The PDK used here is IHP SG13G2 with a modified .lib file: the timing, capacitance and power values were changed, while the .lef, .gds and wire RC files are unchanged. All results below are for the modified .lib, and differ from what the original PDK gives.

**config.mk**
```make
export PLATFORM = ihp-sg13g2
export DESIGN_NAME = simple_fwd_unit
export DESIGN_NICKNAME = d
export VERILOG_FILES = /design/src/rtl/simple_fwd_unit.sv
export SDC_FILE = /design/constraint.sdc
export NUM_CORES = 1
export LEC_CHECK = 0
export BUFFER_PORTS_ARGS = -buffer_cell sg13g2_buf_2
export CAP_MARGIN = 5
export CORE_AREA = 20 20 83 86
export CTS_CLUSTER_SIZE = 4
export DETAILED_ROUTE_END_ITERATION = 10
export DIE_AREA = 0 0 103 106
export GPL_TIMING_DRIVEN = 0
export LIB_FILES = /design/modified/sg13g2_stdcell_typ_1p20V_25C.lib
export PLACE_DENSITY = 0.66
export SYNTH_ARGS = -nofsm -noshare
export SYNTH_HDL_FRONTEND = slang
export SYNTH_SLANG_ARGS = --single-unit
export TNS_END_PERCENT = 50
```
**constraint.sdc**
```tcl
create_clock -name CLK -period 1.2 [get_ports CLK]
set_clock_uncertainty 0.05 [all_clocks]
set_input_delay 0.06 -clock CLK [delete_from_list [all_inputs] [get_ports CLK]]
set_output_delay 0.06 -clock CLK [all_outputs]
set_load 0.02 [all_outputs]
```
**src/rtl/simple_fwd_unit.sv**
```systemverilog
// rtl/simple_fwd_unit.sv - operand forward-select and load-use interlock unit
// Optional stall counter enabled by defining FWD_STALL_CNT_EN.
module simple_fwd_unit #(
   parameter int DEPTH    = 3,
   parameter int LD_STAGE = 2,
   localparam int SW      = $clog2(DEPTH)
) (
   input  logic          CLK,
   input  logic          RSTN,
   input  logic          adv,
   input  logic          flush,
   input  logic [15:0]   id_ir,
   output logic [SW-1:0] sel1,
   output logic [SW-1:0] sel2,
   output logic          stall
`ifdef FWD_STALL_CNT_EN
   ,
   output logic [15:0]   stall_cnt
`endif
);

   // Entry DEPTH is never matched and has no successor, so only 1..DEPTH-1 are held.
   logic [DEPTH-1:1]      r_vld;
   logic [DEPTH-1:1]      r_ld;
   logic [DEPTH-1:1][2:0] r_dst;
   logic [SW-1:0]         r_sel1;
   logic [SW-1:0]         r_sel2;

   logic          w_nop;
   logic          w_is_ld;
   logic          w_is_alu;
   logic          w_is_li;
   logic          w_prod;
   logic [2:0]    w_dest;
   logic [2:0]    w_sr1;
   logic [2:0]    w_sr2;
   logic [SW-1:0] w_j1;
   logic [SW-1:0] w_j2;
   logic          w_lu1;
   logic          w_lu2;

   assign w_nop    = (id_ir == 16'h0000);
   assign w_is_ld  = (id_ir[15:14] == 2'b00) && (id_ir[7:0] == 8'h01);
   assign w_is_alu = (id_ir[15:14] == 2'b00) &&
                     ((id_ir[4:0] == 5'b00010) || (id_ir[4:0] == 5'b00011));
   assign w_is_li  = (id_ir[15:14] == 2'b01) && (id_ir[10:8] == 3'b000);
   assign w_prod   = w_is_ld | w_is_alu | w_is_li;
   assign w_dest   = id_ir[13:11];
   assign w_sr1    = id_ir[10:8];
   assign w_sr2    = id_ir[7:5];

   // Scan oldest to youngest so the youngest match is the one left standing.
   always_comb begin
      w_j1  = '0;
      w_j2  = '0;
      w_lu1 = 1'b0;
      w_lu2 = 1'b0;
      for (int j = DEPTH - 1; j >= 1; j--) begin
         if (r_vld[j] && (r_dst[j] == w_sr1)) begin
            w_j1  = SW'(j);
            w_lu1 = r_ld[j] && (j < LD_STAGE);
         end
         if (r_vld[j] && (r_dst[j] == w_sr2)) begin
            w_j2  = SW'(j);
            w_lu2 = r_ld[j] && (j < LD_STAGE);
         end
      end
   end

   assign stall = ~w_nop & (w_lu1 | w_lu2);
   assign sel1  = r_sel1;
   assign sel2  = r_sel2;

   always_ff @(posedge CLK or negedge RSTN) begin
      if (!RSTN) begin
         r_vld  <= '0;
         r_ld   <= '0;
         r_dst  <= '0;
         r_sel1 <= '0;
         r_sel2 <= '0;
      end else if (flush) begin
         r_vld  <= '0;
         r_sel1 <= '0;
         r_sel2 <= '0;
      end else if (adv) begin
         for (int k = DEPTH - 1; k >= 2; k--) begin
            r_vld[k] <= r_vld[k-1];
            r_ld[k]  <= r_ld[k-1];
            r_dst[k] <= r_dst[k-1];
         end
         r_vld[1] <= ~stall & w_prod;
         r_ld[1]  <= ~stall & w_is_ld;
         r_dst[1] <= w_dest;
         r_sel1   <= stall ? '0 : w_j1;
         r_sel2   <= stall ? '0 : w_j2;
      end
   end

`ifdef FWD_STALL_CNT_EN
   logic [15:0] r_stall_cnt;

   always_ff @(posedge CLK or negedge RSTN) begin
      if (!RSTN) begin
         r_stall_cnt <= '0;
      end else if (adv && stall && !flush && (r_stall_cnt != 16'hFFFF)) begin
         r_stall_cnt <= r_stall_cnt + 16'd1;
      end
   end

   assign stall_cnt = r_stall_cnt;
`endif

endmodule

```
**ihp-sg13g2_excerpts/config.mk**
```make
# Some lines of ihp-sg13g2/config.mk
# The design's config.mk overrides what is set with ?=.
export DONT_USE_CELLS += \
sg13g2_lgcp_1 \
sg13g2_sighold \
sg13g2_slgcp_1 \
sg13g2_dfrbp_2
export MIN_ROUTING_LAYER    ?= Metal2
export MAX_ROUTING_LAYER    ?= Metal5
```
**ihp-sg13g2_excerpts/tech.lef**
```lef
# Some lines of ihp-sg13g2/lef/sg13g2_tech.lef
LAYER Metal2
  TYPE ROUTING ;
  DIRECTION VERTICAL ;
  PITCH 0.48 ;
  WIDTH 0.20 ;
END Metal2
LAYER Metal3
  TYPE ROUTING ;
  DIRECTION HORIZONTAL ;
  PITCH 0.42 ;
  WIDTH 0.20 ;
END Metal3
LAYER Metal4
  TYPE ROUTING ;
  DIRECTION VERTICAL ;
  PITCH 0.48 ;
  WIDTH 0.20 ;
END Metal4
LAYER Metal5
  TYPE ROUTING ;
  DIRECTION HORIZONTAL ;
  PITCH 0.42 ;
  WIDTH 0.20 ;
END Metal5
# Some lines of ihp-sg13g2/lef/sg13g2_stdcell.lef
SITE CoreSite
  CLASS CORE ;
  SIZE 0.48 BY 3.78 ;
END CoreSite
```
**ihp-sg13g2_excerpts/setRC.tcl**
```tcl
# Some lines of ihp-sg13g2/setRC.tcl
# Resistance in kohm and capacitance in pF, per um of wire. Final timing uses extracted values instead.
set_layer_rc -layer Metal2 -resistance 2.53519E-03 -capacitance 1.69121E-04
set_layer_rc -layer Metal3 -resistance 1.54329E-03 -capacitance 1.82832E-04
set_layer_rc -layer Metal4 -resistance 6.31424E-04 -capacitance 1.66454E-04
set_layer_rc -layer Metal5 -resistance 6.84051E-04 -capacitance 8.57431E-05
set_wire_rc -signal -resistance 2.07259E-03 -capacitance 1.73072E-04
set_wire_rc -clock -resistance 2.48603E-03 -capacitance 1.44812E-04
```
**ihp-sg13g2_excerpts/modified/cells.lib**
```liberty
/* modified .lib: these are not the original PDK's values */
/* An excerpt, not the whole library; the values are the modified ones that the flow read. Cells:
   for some kinds of gate, the type with the most instances after synthesis. Some cells of the worst
   setup path after layout are included. Delay tables are given for some arcs of that path, cut to
   the rows and columns near its slews and loads. Of an arc's conditions, only those that set its
   delay on the path are kept. The other tables are samples, cut to their first index points.
   Everything else is left out. */
/* /design/modified/sg13g2_stdcell_typ_1p20V_25C.lib (modified) */
library (sg13g2_stdcell_typ_1p20V_25C) {
  delay_model : table_lookup;
  capacitive_load_unit (1,pf);
  leakage_power_unit : "1pW";
  time_unit : "1ns";
  voltage_unit : "1V";
  nom_voltage : 1.2;
  power_lut_template (POWER_7x7ds1) {
    variable_1 : input_transition_time;
    variable_2 : total_output_net_capacitance;
  }
  lu_table_template (TIMING_DELAY_7x7ds1) {
    variable_1 : input_net_transition;
    variable_2 : total_output_net_capacitance;
  }
  power_lut_template (passive_POWER_7x1ds1) {
    variable_1 : input_transition_time;
  }
  cell (sg13g2_a21oi_1) {
    area : 9.072;
    cell_leakage_power : 44.646;
    pin (Y) {
      direction : "output";
      function : "!((A1*A2)+B1)";
    }
    pin (A1) {
      direction : "input";
      capacitance : 0.00310434;
    }
    pin (A2) {
      direction : "input";
      capacitance : 0.00314097;
    }
    pin (B1) {
      direction : "input";
      capacitance : 0.00296464;
    }
  }
  cell (sg13g2_a221oi_1) {
    area : 14.5152;
    pin (Y) {
      direction : "output";
      function : "!((A1*A2)+(B1*B2)+C1)";
      timing () {
        related_pin : "B1";
        timing_sense : negative_unate;
        timing_type : combinational;
        when : "(A1 * !A2 * B2 * !C1)";
        cell_rise (TIMING_DELAY_7x7ds1) {
          index_1 ("0.0966, 0.174");
          index_2 ("0.001, 0.0234");
          values ( \
            "0.10501, 0.280317", \
            "0.121764, 0.302649" \
          );
        }
      }
    }
    pin (A1) {
      direction : "input";
      capacitance : 0.00305555;
    }
    pin (A2) {
      direction : "input";
      capacitance : 0.00309254;
    }
    pin (B1) {
      direction : "input";
      capacitance : 0.00301227;
    }
    pin (B2) {
      direction : "input";
      capacitance : 0.00311121;
    }
    pin (C1) {
      direction : "input";
      capacitance : 0.00294158;
    }
  }
  cell (sg13g2_and4_1) {
    area : 14.5152;
    cell_leakage_power : 75.9545;
    pin (X) {
      direction : "output";
      function : "(A*B*C*D)";
      timing () {
        related_pin : "A";
        timing_sense : positive_unate;
        timing_type : combinational;
        cell_rise (TIMING_DELAY_7x7ds1) {
          index_1 ("0.0186, 0.0966");
          index_2 ("0.001, 0.0234, 0.039");
          values ( \
            "0.176364, 0.304808, 0.375438", \
            "0.222983, 0.35249, 0.422995" \
          );
        }
      }
    }
    pin (A) {
      direction : "input";
      capacitance : 0.00241717;
    }
    pin (B) {
      direction : "input";
      capacitance : 0.00254571;
    }
    pin (C) {
      direction : "input";
      capacitance : 0.00254101;
    }
    pin (D) {
      direction : "input";
      capacitance : 0.00254913;
    }
  }
  cell (sg13g2_buf_1) {
    area : 7.2576;
    cell_leakage_power : 38.6109;
    pin (X) {
      direction : "output";
      function : "A";
    }
    pin (A) {
      direction : "input";
      capacitance : 0.00248973;
    }
  }
  cell (sg13g2_buf_2) {
    area : 9.072;
    pin (X) {
      direction : "output";
      function : "A";
      timing () {
        related_pin : "A";
        timing_sense : positive_unate;
        timing_type : combinational;
        cell_rise (TIMING_DELAY_7x7ds1) {
          index_1 ("0.174, 0.3294");
          index_2 ("0.001, 0.0468, 0.078");
          values ( \
            "0.151876, 0.245653, 0.302135", \
            "0.197102, 0.296335, 0.351897" \
          );
        }
      }
    }
    pin (A) {
      direction : "input";
      capacitance : 0.00288119;
    }
  }
  cell (sg13g2_dfrbpq_1) {
    area : 48.9888;
    cell_leakage_power : 239.943;
    pin (Q) {
      direction : "output";
      function : "IQ";
    }
    pin (CLK) {
      direction : "input";
      capacitance : 0.00296356;
      internal_power () {
        rise_power (passive_POWER_7x1ds1) {
          index_1 ("0.0186, 0.0966");
          values ( \
            "0.0104945, 0.0101275" \
          );
        }
      }
    }
    pin (D) {
      direction : "input";
      capacitance : 0.00151899;
    }
    pin (RESET_B) {
      direction : "input";
      capacitance : 0.00544273;
    }
    ff (IQ,IQN) {
      clear : "RESET_B'";
      clocked_on : "CLK";
      next_state : "D";
    }
  }
  cell (sg13g2_dfrbpq_2) {
    area : 50.8032;
    pin (Q) {
      direction : "output";
      function : "IQ";
      timing () {
        related_pin : "CLK";
        timing_sense : non_unate;
        timing_type : rising_edge;
        cell_rise (TIMING_DELAY_7x7ds1) {
          index_1 ("0.0186, 0.0966, 0.174");
          index_2 ("0.001, 0.0468, 0.078");
          values ( \
            "0.19595, 0.279917, 0.330881", \
            "0.239883, 0.323838, 0.374764", \
            "0.269937, 0.353874, 0.404751" \
          );
        }
      }
    }
    pin (CLK) {
      direction : "input";
      capacitance : 0.00297359;
    }
    pin (D) {
      direction : "input";
      capacitance : 0.00152291;
    }
    pin (RESET_B) {
      direction : "input";
      capacitance : 0.00548987;
    }
    ff (IQ,IQN) {
      clear : "RESET_B'";
      clocked_on : "CLK";
      next_state : "D";
    }
  }
  cell (sg13g2_inv_1) {
    area : 5.4432;
    cell_leakage_power : 24.5712;
    pin (Y) {
      direction : "output";
      function : "!(A)";
      timing () {
        related_pin : "A";
        timing_sense : negative_unate;
        timing_type : combinational;
        cell_rise (TIMING_DELAY_7x7ds1) {
          index_1 ("0.0186, 0.0966");
          index_2 ("0.001, 0.0234, 0.039");
          values ( \
            "0.0240607, 0.0993294, 0.14992", \
            "0.0466051, 0.149033, 0.20164" \
          );
        }
      }
    }
    pin (A) {
      direction : "input";
      capacitance : 0.00243733;
    }
  }
  cell (sg13g2_mux2_1) {
    area : 18.144;
    cell_leakage_power : 113.316;
    pin (X) {
      direction : "output";
      function : "(!S*A0)+(S*A1)";
      timing () {
        related_pin : "A0";
        timing_sense : positive_unate;
        timing_type : combinational;
        cell_rise (TIMING_DELAY_7x7ds1) {
          index_1 ("0.0186, 0.0966");
          index_2 ("0.001, 0.0234, 0.039");
          values ( \
            "0.0707639, 0.134018, 0.173778", \
            "0.102573, 0.166126, 0.205972" \
          );
        }
      }
      internal_power () {
        related_pin : "S";
        rise_power (POWER_7x7ds1) {
          index_1 ("0.0186, 0.0966");
          index_2 ("0.001, 0.0234");
          values ( \
            "0.00907677, 0.00945737", \
            "0.00898543, 0.00934673" \
          );
        }
      }
    }
    pin (A0) {
      direction : "input";
      capacitance : 0.0030308;
    }
    pin (A1) {
      direction : "input";
      capacitance : 0.00314422;
    }
    pin (S) {
      direction : "input";
      capacitance : 0.00550484;
    }
  }
  cell (sg13g2_nand3_1) {
    area : 9.072;
    cell_leakage_power : 41.8487;
    pin (Y) {
      direction : "output";
      function : "!(A*B*C)";
      timing () {
        related_pin : "C";
        timing_sense : negative_unate;
        timing_type : combinational;
        cell_fall (TIMING_DELAY_7x7ds1) {
          index_1 ("0.0966, 0.174");
          index_2 ("0.001, 0.0234, 0.039");
          values ( \
            "0.124339, 0.335645, 0.475787", \
            "0.149834, 0.375274, 0.517263" \
          );
        }
      }
    }
    pin (A) {
      direction : "input";
      capacitance : 0.00262059;
    }
    pin (B) {
      direction : "input";
      capacitance : 0.00273864;
    }
    pin (C) {
      direction : "input";
      capacitance : 0.00271104;
    }
  }
  cell (sg13g2_nor4_1) {
    area : 10.8864;
    cell_leakage_power : 48.8833;
    pin (Y) {
      direction : "output";
      function : "!(A+B+C+D)";
      timing () {
        related_pin : "A";
        timing_sense : negative_unate;
        timing_type : combinational;
        cell_rise (TIMING_DELAY_7x7ds1) {
          index_1 ("0.0186, 0.0966, 0.174");
          index_2 ("0.001, 0.0234");
          values ( \
            "0.172646, 0.570077", \
            "0.21033, 0.608923", \
            "0.235438, 0.637693" \
          );
        }
      }
    }
    pin (A) {
      direction : "input";
      capacitance : 0.00286728;
    }
    pin (B) {
      direction : "input";
      capacitance : 0.00288288;
    }
    pin (C) {
      direction : "input";
      capacitance : 0.00285344;
    }
    pin (D) {
      direction : "input";
      capacitance : 0.00271929;
    }
  }
  cell (sg13g2_o21ai_1) {
    area : 9.072;
    cell_leakage_power : 53.1888;
    pin (Y) {
      direction : "output";
      function : "!((A1+A2)*B1)";
      timing () {
        related_pin : "A1";
        timing_sense : negative_unate;
        timing_type : combinational;
        cell_rise (TIMING_DELAY_7x7ds1) {
          index_1 ("0.0186, 0.0966, 0.174");
          index_2 ("0.001, 0.0234, 0.039");
          values ( \
            "0.0621626, 0.207973, 0.307815", \
            "0.0886739, 0.23811, 0.338215", \
            "0.105912, 0.263901, 0.364373" \
          );
        }
      }
    }
    pin (A1) {
      direction : "input";
      capacitance : 0.00323669;
    }
    pin (A2) {
      direction : "input";
      capacitance : 0.00320698;
    }
    pin (B1) {
      direction : "input";
      capacitance : 0.00308124;
    }
  }
  cell (sg13g2_xnor2_1) {
    area : 14.5152;
    cell_leakage_power : 112.965;
    pin (Y) {
      direction : "output";
      function : "!(A^B)";
      timing () {
        related_pin : "B";
        timing_sense : non_unate;
        timing_type : combinational;
        cell_rise (TIMING_DELAY_7x7ds1) {
          index_1 ("0.0186, 0.0966");
          index_2 ("0.001, 0.0234");
          values ( \
            "0.0490256, 0.187418", \
            "0.0784567, 0.224872" \
          );
        }
      }
      internal_power () {
        related_pin : "B";
        rise_power (POWER_7x7ds1) {
          index_1 ("0.0186, 0.0966, 0.174");
          index_2 ("0.001, 0.0234, 0.039");
          values ( \
            "0.00859103, 0.00855533, 0.00836042", \
            "0.00822687, 0.00839713, 0.00835575", \
            "0.00823289, 0.00841218, 0.0083528" \
          );
        }
      }
    }
    pin (A) {
      direction : "input";
      capacitance : 0.00539692;
    }
    pin (B) {
      direction : "input";
      capacitance : 0.00488478;
    }
  }
}
```
# results with the modified .lib
# The excerpt's cells in the synthesized netlist
# synth_cells_by_type
cell,n,total_area_um2
dfrbpq_1,13,636.9
nand3_1,8,72.6
mux2_1,6,108.9
xnor2_1,6,87.1
a21oi_1,5,45.4
o21ai_1,4,36.3
and4_1,3,43.5
nor4_1,3,32.7
inv_1,3,16.3
a221oi_1,1,14.5
buf_1,1,7.3
types not in the excerpt (10),24,259.5
all cells,77,1360.8

# Cell delays on the worst setup path of the routed design
# Extracted parasitics: loads include the wires, and delays are computed at the effective capacitance, not at the whole load.
# layout_path_start
path_kind,register -> output
launch_clock_arrival_ns,0.2319
# layout_path_arcs
cell,arc,edge_in_out,wire_delay_in_ns,input_slew_ns,load_cap_pF,cell_delay_ns
dfrbpq_2,CLK->Q,rise->rise,0.0000,0.0973,0.0189,0.2728
xnor2_1,B->Y,rise->rise,0.0003,0.0594,0.0094,0.1176
nand3_1,C->Y,rise->fall,0.0001,0.1116,0.0067,0.1835
a221oi_1,B1->Y,fall->rise,0.0001,0.1325,0.0130,0.2076
buf_2,A->X,rise->rise,0.0002,0.1913,0.0223,0.2006
# layout_capture
t_arrival_ns,1.2148
required_ns,1.0900
slack_ns,-0.1248

# results with the modified .lib
==> qor.txt <==
startpoint types = flop
status = complete, but fails checks
post-DP HPWL = 2320 µm
largest family of logic cells by synthesized area = simple AND/OR/NAND/NOR gates
Total GRT Usage = 4.27%
drt first-iter violations = 70
CTS buffer count = 3
pre-CTS setup slack = -0.271 ns
cells after synthesis = 77
Core Util, Final = 47.6%
Critical-path top delay cell = dfrbpq_2
Routed Antenna Nets = 0
Synth Register Bits = 13
Worst-path clk slew = 0.10 ns
final slew viol count = 0
top-area cell type share of the netlist area = 46.8%
FILL cells = 247
Worst R2R End = r_vld[1]
actual slew at the worst max-slew pin = 0.309 ns
Die Y = 106 µm
initial antenna violation count = 0
core region area = 3770 µm²
first-pass GRT wire length = 4960 µm
Sink Count = 13
Synth Net Count = 97
Die ar. = 10900 µm²
setup_tns = -0.360 ns
cell area after synthesis = 1360 µm²
FP Rows = 16
Cell Chain, Critical Path = xnor2_1 > nand3_1 > a221oi_1 > buf_2
leak pwr = 62.2 nW
hold depth = 3
DRC viols = 0
post-DR wirelength/cell = 25.8 µm
Nets = 141
share of cells above drive strength 1 = 29.2%
Hold Crit Start = id_ir[0]
Routed WL = 3100 µm
Area after DPL = 1610 µm²
H-tree depth = 1
max-fanout violation count = 0
Worst EP required = 1.09 ns
Layout area overhead = 32.1%
input/output buffers = 24
Via density = 5.98
final worst setup slack = -0.125 ns
worst vdd ir = 1570 µV
antenna cells = 0
vias in the first global route = 763
Hold Path Sink = r_ld[1]
XOR/XNOR Fraction of Synth Area = 12.8%
clk buf depth = 2
Cell Pwr Density = 518 nW/µm²
failing checks = setup timing
warnings from Yosys = 1
post-synthesis area per instance = 17.7 µm²
max-cap violations = 0
critical path class = flop to primary output
Reg2Reg Setup Slack = -0.10 ns
FF-to-FF path depth = 6
IO Pins = 25
via count = 717
mux contribution to synthesized area = 8.00%
CP Max Fanout = 3
largest area contributor in the netlist = dfrbpq_1
crit path DAT = 1.21 ns
r2r startpoint = r_dst[2]
Unique masters post-synth = 21
largest cells by area after synthesis = dfrbpq_1, mux2_1, xnor2_1, xor2_1, nand3_1
fin area = 1800 µm²
final setup fails = 5
Worst Setup End Kind = primary output
# Taps = 0
simple-gate share of the synthesized area = 22.7%
GRT overflow = 0
Final min period = 1.32 ns
Fin. Hold Viols = 0
Final Cycle Share = 110%
Primary FF master, synth = dfrbpq_1
complex-gate fraction of the synthesized area = 8.00%
DR pass1 iterations = 4
die width = 103 µm
Worst-Skew Late Latency = 0.23 ns
TritonCTS clock tree = built
pin count of the biggest net entering global routing = 9
Hold/Removal Path Class = input port to flop
fmax = 755 MHz
slowest stage delay, CP = 0.27 ns
effective utilization at floorplan = 36.1%
Slew HR = 87.7%
RSZ-0062 raised after global routing = true
register area share after synthesis = 46.8%
Root Buffer = buf_2
RePlAce Congestion = 0.572
metal layers:
| metal | wire [µm] | global-route usage, % | vias to the layer above |
|---|---|---|---|
| Metal5 | 0 | 0 | - |
| Metal4 | 108 | 0 | 0 |
| Metal3 | 1340 | 6.12 | 21 |
| Metal2 | 1650 | 11.8 | 323 |
| Metal1 | - | - | 373 |
final cells by class:
type	instances	area (µm²)	share of cell area, %
buffer	1	7.26	0.404
sequential	13	642	35.7
multi-input combinational	60	722	40.2
inverter	3	16.3	0.908
timing repair buffer	39	374	20.8
clock buffer	4	36.3	2.02
cell families after synthesis:
family | after synthesis
compound gates | 11
xor+xnor | 12
buf+inv | 4
flops | 13
mux | 6
simple gates | 31
registers in the layout (all words and copies together) (netlist names):
signal / count
sel2: 2
r_ld: 1
r_dst: 6
r_vld: 2
sel1: 2
critical path, delay by kind of cell (launching register included):
| kind | cells | cell delay (ns) |
|---|---|---|
| flops | 1 | 0.27 |
| buf+inv | 1 | 0.20 |
| simple gates | 1 | 0.18 |
| xor+xnor | 1 | 0.12 |
| compound gates | 1 | 0.21 |
through the flow:
stage	instances	power (mW)	hold WS, ns
3_5_place_dp	105	0.773	0.200
2_1_floorplan	77	0.717	0.0660
5_1_grt	120	0.972	0.0131
3_3_place_gp	101	0.766	0.201
6_report	120	0.931	0.0138
4_1_cts	119	0.933	0.00135
synthesized netlist by cell type, types with 3 or more instances:
cell / number
mux2_1: 6
xor2_1: 6
inv_1: 3
nand2b_1: 5
dfrbpq_1: 13
xnor2_1: 6
o21ai_1: 4
nor4_1: 3
a21oi_1: 5
and4_1: 3
nand3_1: 8
nand2_1: 5
how the worst max path moves through the flow:
stage,endpoint,startpoint,cells after the start,slack [ns]
finish,stall,r_dst[2],4,-0.12
global route,stall,r_dst[0],4,-0.23
CTS,stall,r_dst[1],4,-0.13
detailed placement,r_vld[1],id_ir[7],6,-0.27
global placement,r_vld[1],id_ir[7],6,-0.26
floorplan,r_vld[1],r_dst[0],5,-0.08
cell usage in the layout, fill, tap and decap left out:
cell and instances:
dlygate4sd3_1 5, nor4_2 3, xnor2_1 6, buf_1 10, a21oi_1 5, and4_1 3
nand3_1 8, nor3_1 2, nand2b_1 5, o21ai_1 4, buf_2 29, nor4_1 1
mux2_1 6, dfrbpq_1 10, inv_1 3, and2_1 1, dfrbpq_2 3, a21o_1 1
nor2_1 1, nor2b_1 1, nand2_1 5, a221oi_1 1, xor2_1 6, nand3b_1 1
power by group:
group	switching (mW)	internal, mW	total (mW)
Clock	0.0913	0.0566	0.148
Combinational	0.0698	0.0912	0.161
Sequential	0.0277	0.594	0.622
what timing repair did:
action | 4_1_cts | 5_1_grt
pin swaps | 9 | 6
endpoints found under the setup margin | 4 | 7
cloned | 0 | 0
setup buffers | 5 | 1
hold endpoints to repair | 7 | 0
hold buffers | 5 | 0
resized for setup | 2 | 1
Power figures use the tool's default switching activity.
